==> src/rtl/cpu_pkg.sv <==
// Shared defaults and FSM state encodings for the register file slice.
package cpu_pkg;
  localparam int DATA_W_DEF = 16;
  localparam int ADDR_W_DEF = 4;

  typedef enum logic [1:0] {W_IDLE, W_ACK, W_DROP} wr_state_t;
  typedef enum logic       {R_IDLE, R_HOLD}         rd_state_t;
endpackage

==> src/rtl/reg_scoreboard.sv <==
// Pending-write scoreboard: one bit per register, a lock sets it and a commit clears it.
module reg_scoreboard
  import cpu_pkg::*;
#(
  parameter int ADDR_W   = ADDR_W_DEF,
  parameter int ZERO_REG = 1
) (
  input  logic              clk,
  input  logic              reset,
  input  logic              lock_valid,
  input  logic [ADDR_W-1:0] lock_addr,
  input  logic              clr_valid,
  input  logic [ADDR_W-1:0] clr_addr,
  input  logic [ADDR_W-1:0] addr_a,
  input  logic [ADDR_W-1:0] addr_b,
  output logic              pend_a,
  output logic              pend_b
);
  localparam int NUM_REGS = 2**ADDR_W;

  logic [NUM_REGS-1:0] pend_q, pend_d;
  logic                lock_ok;

  assign lock_ok = lock_valid && !((ZERO_REG != 0) && (lock_addr == '0));

  // Set is applied after clear: a lock belongs to a newer instruction than the retiring write.
  always_comb begin
    pend_d = pend_q;
    if (clr_valid) pend_d[clr_addr] = 1'b0;
    if (lock_ok)   pend_d[lock_addr] = 1'b1;
  end

  always_ff @(posedge clk or negedge reset) begin
    if (!reset) pend_q <= '0;
    else        pend_q <= pend_d;
  end

  assign pend_a = pend_q[addr_a];
  assign pend_b = pend_q[addr_b];
endmodule

==> src/rtl/register_file.sv <==
// Architectural register file: handshaked writeback port, 4-phase two-operand read port,
// hazard stall via the pending scoreboard and same-cycle write forwarding.
module register_file
  import cpu_pkg::*;
#(
  parameter int DATA_W   = DATA_W_DEF,
  parameter int ADDR_W   = ADDR_W_DEF,
  parameter int ZERO_REG = 1
) (
  input  logic              clk,
  input  logic              reset,
  input  logic              write_en,
  input  logic [ADDR_W-1:0] write_addr,
  input  logic [DATA_W-1:0] write_data,
  output logic              reg_ack,
  input  logic              rd_req,
  input  logic [ADDR_W-1:0] rs1_addr,
  input  logic [ADDR_W-1:0] rs2_addr,
  output logic              rd_ack,
  output logic [DATA_W-1:0] rs1_data,
  output logic [DATA_W-1:0] rs2_data,
  input  logic              lock_valid,
  input  logic [ADDR_W-1:0] lock_addr
);
  localparam int NUM_REGS = 2**ADDR_W;

  logic [NUM_REGS-1:0][DATA_W-1:0] regs_q;

  wr_state_t         wr_q, wr_d;
  rd_state_t         rd_q, rd_d;
  logic              reg_ack_q, reg_ack_d;
  logic              rd_ack_q, rd_ack_d;
  logic [DATA_W-1:0] rs1_q, rs1_d, rs2_q, rs2_d;
  logic              commit, wr_keep;
  logic              pend1, pend2, hazard;
  logic              fwd1, fwd2;
  logic [DATA_W-1:0] op1, op2;

  // Write FSM: one commit per write_en assertion; W_DROP waits for write_en to be seen low.
  always_comb begin
    wr_d      = wr_q;
    reg_ack_d = 1'b0;
    commit    = 1'b0;
    case (wr_q)
      W_IDLE: if (write_en) begin
        commit    = 1'b1;
        reg_ack_d = 1'b1;
        wr_d      = W_ACK;
      end
      W_ACK:  wr_d = W_DROP;
      W_DROP: if (!write_en) wr_d = W_IDLE;
      default: wr_d = W_IDLE;
    endcase
  end

  assign wr_keep = commit && !((ZERO_REG != 0) && (write_addr == '0));

  always_ff @(posedge clk or negedge reset) begin
    if (!reset)       regs_q <= '0;
    else if (wr_keep) regs_q[write_addr] <= write_data;
  end

  reg_scoreboard #(.ADDR_W(ADDR_W), .ZERO_REG(ZERO_REG)) u_sb (
    .clk       (clk),
    .reset     (reset),
    .lock_valid(lock_valid),
    .lock_addr (lock_addr),
    .clr_valid (commit),
    .clr_addr  (write_addr),
    .addr_a    (rs1_addr),
    .addr_b    (rs2_addr),
    .pend_a    (pend1),
    .pend_b    (pend2)
  );

  // A commit in this cycle both resolves the hazard and supplies the operand.
  assign fwd1   = commit && (write_addr == rs1_addr);
  assign fwd2   = commit && (write_addr == rs2_addr);
  assign hazard = (pend1 && !fwd1) || (pend2 && !fwd2);

  always_comb begin
    if ((ZERO_REG != 0) && (rs1_addr == '0)) op1 = '0;
    else if (fwd1)                           op1 = write_data;
    else                                     op1 = regs_q[rs1_addr];
    if ((ZERO_REG != 0) && (rs2_addr == '0)) op2 = '0;
    else if (fwd2)                           op2 = write_data;
    else                                     op2 = regs_q[rs2_addr];
  end

  always_comb begin
    rd_d     = rd_q;
    rd_ack_d = rd_ack_q;
    rs1_d    = rs1_q;
    rs2_d    = rs2_q;
    case (rd_q)
      R_IDLE: if (rd_req && !hazard) begin
        rs1_d    = op1;
        rs2_d    = op2;
        rd_ack_d = 1'b1;
        rd_d     = R_HOLD;
      end
      R_HOLD: if (!rd_req) begin
        rd_ack_d = 1'b0;
        rd_d     = R_IDLE;
      end
      default: rd_d = R_IDLE;
    endcase
  end

  always_ff @(posedge clk or negedge reset) begin
    if (!reset) begin
      wr_q      <= W_IDLE;
      rd_q      <= R_IDLE;
      reg_ack_q <= 1'b0;
      rd_ack_q  <= 1'b0;
      rs1_q     <= '0;
      rs2_q     <= '0;
    end else begin
      wr_q      <= wr_d;
      rd_q      <= rd_d;
      reg_ack_q <= reg_ack_d;
      rd_ack_q  <= rd_ack_d;
      rs1_q     <= rs1_d;
      rs2_q     <= rs2_d;
    end
  end

  assign reg_ack  = reg_ack_q;
  assign rd_ack   = rd_ack_q;
  assign rs1_data = rs1_q;
  assign rs2_data = rs2_q;
endmodule
==> config.mk <==
export PLATFORM = asap7
export DESIGN_NAME = register_file
export DESIGN_NICKNAME = d
export VERILOG_FILES = /design/src/rtl/cpu_pkg.sv /design/src/rtl/reg_scoreboard.sv /design/src/rtl/register_file.sv
export SDC_FILE = /design/constraint.sdc
export NUM_CORES = 1
export LEC_CHECK = 0
export BUFFER_PORTS_ARGS = -buffer_cell BUFx2_ASAP7_75t_R
export CAP_MARGIN = 20
export CORE_MARGIN = 1
export CORE_UTILIZATION = 48
export CORNER = TC
export CTS_CLUSTER_DIAMETER = 25
export DETAILED_ROUTE_END_ITERATION = 6
export HOLD_SLACK_MARGIN = 8.0
export PLACE_DENSITY = 0.64
export SLEW_MARGIN = 20
export SYNTH_ARGS = -nofsm -noshare
export SYNTH_HDL_FRONTEND = slang
export SYNTH_SLANG_ARGS = --single-unit
==> constraint.sdc <==
# times in ps, capacitances in fF
create_clock -name clk -period 920 [get_ports clk]
set_input_delay 92 -clock clk [delete_from_list [all_inputs] [get_ports clk]]
set_output_delay 92 -clock clk [all_outputs]
set_load 2 [all_outputs]
==> flow_summary.yaml, run 1 <==
run_status:
  status: "finished clean"
pwr:
  p_leak_nw: 182
  power_density_nw_per_um2: 6380
  vdd_drop_max_v: 0.00187
worst_setup_path:
  rrSetupSlack_ps: 423
  max_stage_delay_ps: 87
  critPathLaunchType: "input pin"
  cp-end-kind: "flip-flop"
  cp_top_family: "buffers and inverters"
  crit_fanout: 53
  criticalPathCategory: "in -> reg"
  critPathArrivalTime_ps: 579
  r2r-start: "wr_q[1]"
  critPathSlowestCell: "INVx2"
  crit_path_start: "rs1_addr[0]"
  crit_path_cell_trace: "BUFx3, INVx2, BUFx3, OA211x2, OAI21x1, OA211x2, OA22x2, AND3x2, AO32x2"
  crit_buf_inv: 3
  crit_required_ps: 986
flow_run:
  max-cap-violations: 0
floorplan:
  rows: 86
  dieArea_um2: 648
  io_pins: 71
  core_area_um2: 543
  die_x_um: 25.5
  die_h_um: 25.5
  initial_core_util_pct: 48.7
logic_synthesis:
  syn-cell-area_um2: 264
  synth_cells: 2001
  syn_area_per_cell_um2: 0.132
  ys_warn_count: 1
  synth-seq-area-share_pct: 42.0
  async_flop_share_pct: 100
  ys.flop_type: "DFFASRHQNx1"
  yosys.cell_types.count: 38
  synth-seq-cells: 293
cts:
  clk_latency_ps: 92
  max-clock-path-buffers: 3
  cts-resized-gates: 0
  cts_tree: "built"
  cts.sinks: 293
  htree_levels: 1
  cts_setup_buffers: 0
  cts_inserted_buffers: 18
  path_clk_slew_ps: 15
  cts-root-buf: "BUFx8"
routing:
  wl_m3_um: 3620
  routed-wl-m4_um: 1050
  drc: 0
  drt-pass1-iter-count: 5
  ant_nets: 0
  vias: 20500
  wl_um: 7520
  wl_m2_um: 2710
  vias_per_cell: 8.49
  wl_per_cell_um: 3.11
  drt-initial-drc-count: 622
grt:
  grt_start_max_net_pins: 107
  grt_pass1_wl_um: 10700
  grt_overflow_total: 0
  grt_use_total_pct: 13.6
  grt_pass1_vias: 17000
timing:
  fin_skew_ps: 10.6
  tns_ps: 0
  rsz0062_at_grt: "no"
  whs_ps: 19.7
  setup_ws_ps: 408
  setup_viol: 0
  slew_violations: 0
  tightest_slew_ps: 279
  period_needed_ps: 512
  finalHoldViolations: 0
  fmaxAchievable_mhz: 1950
  timing.final.crit_share_pct: 55.7
  relSlewSlack_pct: 12.7
finish:
  diodes: 0
  drive_gt1_share_pct: 21.9
  layout_commonest_cell: "AO21x1"
  utilization_pct: 52.4
  fin_nets: 2270
  mostFrequentLayoutCells: "344 x AO21x1, 293 x DFFASRHQNx1, 293 x TIEHIx1"
  areaGrowthSynthToFinish_pct: 7.71
place:
  gp_congestion: 0.603
  pre_cts_slack_ps: 322
  numPortBuffers: 70
  place_hpwl_um: 4810
worst_hold_path:
  hp-class: "in -> async"
-- worst register-to-register path, stage delays in order, from the launching register on --
cell         delay [ps]
DFFASRHQNx1          67
AND3x1               31
BUFx3                31
AND3x1              100
BUFx3                59
NAND2x1              56
INVx1                88
NOR2x1               28
AO21x1               26
-- flip-flops by register name, indices dropped and copies added, names as in the netlist --
register     cells
regs_q         240
rs1_data        16
rs2_data        16
u_sb.pend_q     16
wr_q             2
rd_ack           1
rd_q             1
reg_ack          1
-- final timing paths --
| check | endpoint | cells after the start |
|---|---|---|
| setup / recovery | rs1_data[14] | 9 |
| hold / removal | regs_q[219] | 2 |
| setup reg to reg | regs_q[129] | 8 |
| hold reg to reg | u_sb.pend_q[0] | 1 |
| max in group asynchronous | regs_q[57] | 4 |
| min in group clk | wr_q[0] | 2 |
-- kinds of logic (layout without fill, tap and decap cells) --
kind of cell	Yosys count	in the layout	synth area share (%)
xor+xnor	8	8	0.497
other cells	1	293	0.0166
buf+inv	353	304	8.12
simple gates	667	667	22.2
flops	293	293	42.0
compound gates	679	679	27.1
-- through the flow --
step                power, mW  instance area [µm²]  instances
floorplan                1.40                  277       2293
global placement         1.50                  276       2381
detailed placement       1.51                  276       2381
CTS                      1.81                  283       2412
global route             1.87                  285       2416
finish                   1.82                  285       2416
-- routing by layer --
layer	part of all wire (%)	vias to the layer above	global-route usage [%]
M7	0	-	0
M6	0	0	0
M5	1.9	0	1.81
M4	14	133	3.44
M3	48	1766	27.7
M2	36	11600	33.5
M1	-	7010	-
-- cell type report --
cell class / instances / area (µm²)
tap: 172 / 5.02
clock inverter: 1 / 0.117
fill: 2836 / 258
clock buffer: 30 / 7.29
inverter: 179 / 7.87
sequential: 293 / 111
multi-input combinational: 1354 / 132
tie: 293 / 12.8
timing repair buffer: 94 / 8.76
-- Yosys cell counts (2+ instances only) --
master | instances | area, µm²
BUFx6f | 6 | 0.875
OAI21x1 | 17 | 1.98
INVx1 | 178 | 7.79
AO221x1 | 23 | 3.35
AND4x2 | 2 | 0.233
AOI22x1 | 17 | 2.48
OA22x2 | 9 | 1.31
OAI22x1 | 17 | 2.48
OR4x1 | 8 | 0.816
AND4x1 | 2 | 0.204
AO211x2 | 4 | 0.933
AOI21x1 | 10 | 1.17
AND3x1 | 97 | 8.49
BUFx4f | 6 | 0.700
OR3x1 | 48 | 4.20
AOI211x1 | 2 | 0.350
OA21x2 | 38 | 3.88
OA211x2 | 160 | 18.7
DFFASRHQNx1 | 293 | 111
AO21x1 | 344 | 30.1
XNOR2x1 | 2 | 0.350
XNOR2x2 | 6 | 0.962
BUFx3 | 16 | 1.40
AO32x1 | 24 | 2.80
NOR2x1 | 208 | 18.2
AO32x2 | 4 | 0.525
OR2x2 | 14 | 1.22
BUFx2 | 146 | 10.6
AND2x2 | 115 | 10.1
OR5x1 | 4 | 0.467
AO22x2 | 8 | 1.17
NAND2x1 | 167 | 14.6
-- what timing repair did --
item | 4_1_cts | 5_1_grt
setup endpoints to repair | 0 | 0
hold buffers | 0 | 1
hold endpoints to repair | 0 | 7
-- power breakdown --
group / internal, mW / switching (mW)
logic: 0.385 / 0.309
registers: 0.648 / 0.173
clock network: 0.164 / 0.135
No activity file was read; power rests on OpenSTA's default activity.
==> run 2, diff against run 1 <==
clock period = 500 ps   (was 920 ps; I/O delays follow)
==> run 2 against run 1 <==
Critical path depth down 3. Via count up 3.1%. Sequential share of layout area down 0.67 points. Clock power up 85%. Setup slack worse by 310 ps. Utilization up 0.91 points. Routed wire length up 6.4%. Hold slack worse by 9.2 ps. Sequential power up 85%. Non-clock buffer count up 48. Count of clock-buffer cells in the layout down 2. Critical endpoint is now regs_q[159]. Highest routed layer is now M6.
==> flow_summary.yaml, run 2 (same netlist as run 1, synthesis figures left out) <==
finish:
  largest_reg_flops: 240
  fin_nets: 2318
  final.fill_count: 2878
  areaGrowthSynthToFinish_pct: 9.59
  diodes: 0
  regMostFlops: "regs_q"
  multi_input_area_um2: 132
  mostFrequentLayoutCells: "344 x AO21x1, 293 x DFFASRHQNx1, 293 x TIEHIx1"
  seqCellArea_um2: 111
  drive_gt1_share_pct: 23.5
  layout_commonest_cell: "AO21x1"
pwr:
  p_leak_nw: 189
  vdd_drop_max_v: 0.00299
  p_comb_share_pct: 38.6
  netSwitchingPower_mw: 1.17
  power_density_nw_per_um2: 11700
  power_mw: 3.38
  sequentialPowerShare_pct: 45.0
  p_int_mw: 2.21
  pwr-share-clk_pct: 16.4
  p_sw_share_pct: 34.6
worst_setup_path:
  max_stage_delay_ps: 100
  crit_end: "regs_q[159]"
  crit_fanout: 33
  worst_path_most_repeated_cell: "AND3x1"
  critPathLaunchType: "flip-flop"
  crit_path_start: "wr_q[1]"
  cp_top_family: "simple AND/OR/NAND/NOR gates"
  crit_required_ps: 579
  cp-end-kind: "flip-flop"
  criticalPathCategory: "reg -> reg"
  cp.depth: 6
  critPathSlowestCell: "AND2x2"
  rrSetupSlack_ps: 102
  crit_buf_inv: 1
  rr_endpoint: "regs_q[159]"
  crit_path_cell_trace: "AND3x1, BUFx6f, AND3x1, AND2x2, NOR2x1, AO21x1"
  r2r-start: "wr_q[1]"
  rr_worst_depth: 6
  critPathArrivalTime_ps: 477
place:
  numPortBuffers: 70
  pre_cts_slack_ps: 77.7
  gp_congestion: 0.621
  place_hpwl_um: 5220
routing:
  drt-pass1-iter-count: 4
  vias: 21100
  drt-initial-drc-count: 586
  vias_per_cell: 8.57
  wl_per_cell_um: 3.25
  drc: 0
  ant_nets: 0
  wl_um: 8000
cts:
  cts.sinks: 293
  cts_tree: "built"
  cts_setup_buffers: 0
  clk_latency_ps: 93
  path_clk_slew_ps: 17
  cts-root-buf: "BUFx8"
  max-clock-path-buffers: 3
  htree_levels: 1
  cts_inserted_buffers: 18
timing:
  setup_ws_ps: 102
  fin_skew_ps: 10.3
  relSlewSlack_pct: 33.6
  period_needed_ps: 398
  fmaxAchievable_mhz: 2510
  finalHoldViolations: 0
  slew_violations: 0
  tns_ps: 0
  setup_viol: 0
  rsz0062_at_grt: "no"
  tightest_slew_ps: 213
  timing.final.crit_share_pct: 79.6
grt:
  grt_start_max_net_pins: 152
  grt_use_total_pct: 14.5
  grt_pass1_wl_um: 11300
  grt_pass1_vias: 17500
  grt_overflow_total: 0
floorplan:
  die_x_um: 25.5
  dieArea_um2: 648
  die_h_um: 25.5
  io_pins: 71
  rows: 86
  core_area_um2: 543
  initial_core_util_pct: 48.7
run_status:
  status: "finished clean"
worst_hold_path:
  hp-class: "in -> reg"
flow_run:
  max-cap-violations: 0
[run 2: metrics by stage]
step | utilization (%) | hold slack [ps] | cells | area [µm²]
4_1_cts | 52.9 | 8.68 | 2456 | 287
2_1_floorplan | - | 28.8 | 2293 | 277
3_3_place_gp | 51.3 | 55.7 | 2407 | 278
6_report | 53.3 | 10.5 | 2465 | 290
3_5_place_dp | 51.3 | 55.9 | 2407 | 278
5_1_grt | 53.3 | 8.18 | 2465 | 290
[run 2: worst min-delay path: stages]
cell and delay, ps:
BUFx2 13, BUFx2 20, INVx1 10, AO32x1 23
[run 2: final cells by class]
cell class                      instances  share of cell area [%]
Clock inverter                          4                   0.106
Tap cell                              172                    1.73
Tie cell                              293                    4.43
Multi-Input combinational cell       1354                    45.5
Sequential cell                       293                    38.4
Clock buffer                           28                    2.47
Timing Repair Buffer                  142                    4.72
Inverter                              179                    2.72
[run 2: metal layers]
metal  part of all wire, %  vias to the layer above  wire length (µm)  global-route usage, %
M7                       0                        -                 0                      0
M6                    0.17                        0                14                      0
M5                     2.3                        7               181                   2.45
M4                      16                      129              1280                   4.31
M3                      48                     1967              3840                   28.9
M2                      34                    11900              2690                   35.2
M1                       -                     7106                 -                      -
[run 2: timing repair]
item,4_1_cts,5_1_grt
endpoints found under the hold margin,80,11
resized for setup,0,0
hold buffers,17,3
[run 2: how the worst min path moves through the flow]
stage | start | to | cells after the start
after floorplan | reset | rd_ack | 0
after global placement | u_sb.pend_q[0] | u_sb.pend_q[0] | 1
after detailed placement | u_sb.pend_q[0] | u_sb.pend_q[0] | 1
after CTS | write_data[1] | regs_q[49] | 2
after global routing | write_data[3] | regs_q[163] | 2
final | lock_addr[0] | u_sb.pend_q[2] | 4
[run 2: power by group through the flow]
stage / sequential (mW) / clock [mW] / combinational, mW
finish: 1.52 / 0.555 / 1.30
global placement: 1.53 / 0 / 1.26
global route: 1.54 / 0.577 / 1.36
floorplan: 1.48 / 0 / 1.09
CTS: 1.51 / 0.557 / 1.29
detailed placement: 1.53 / 0 / 1.28
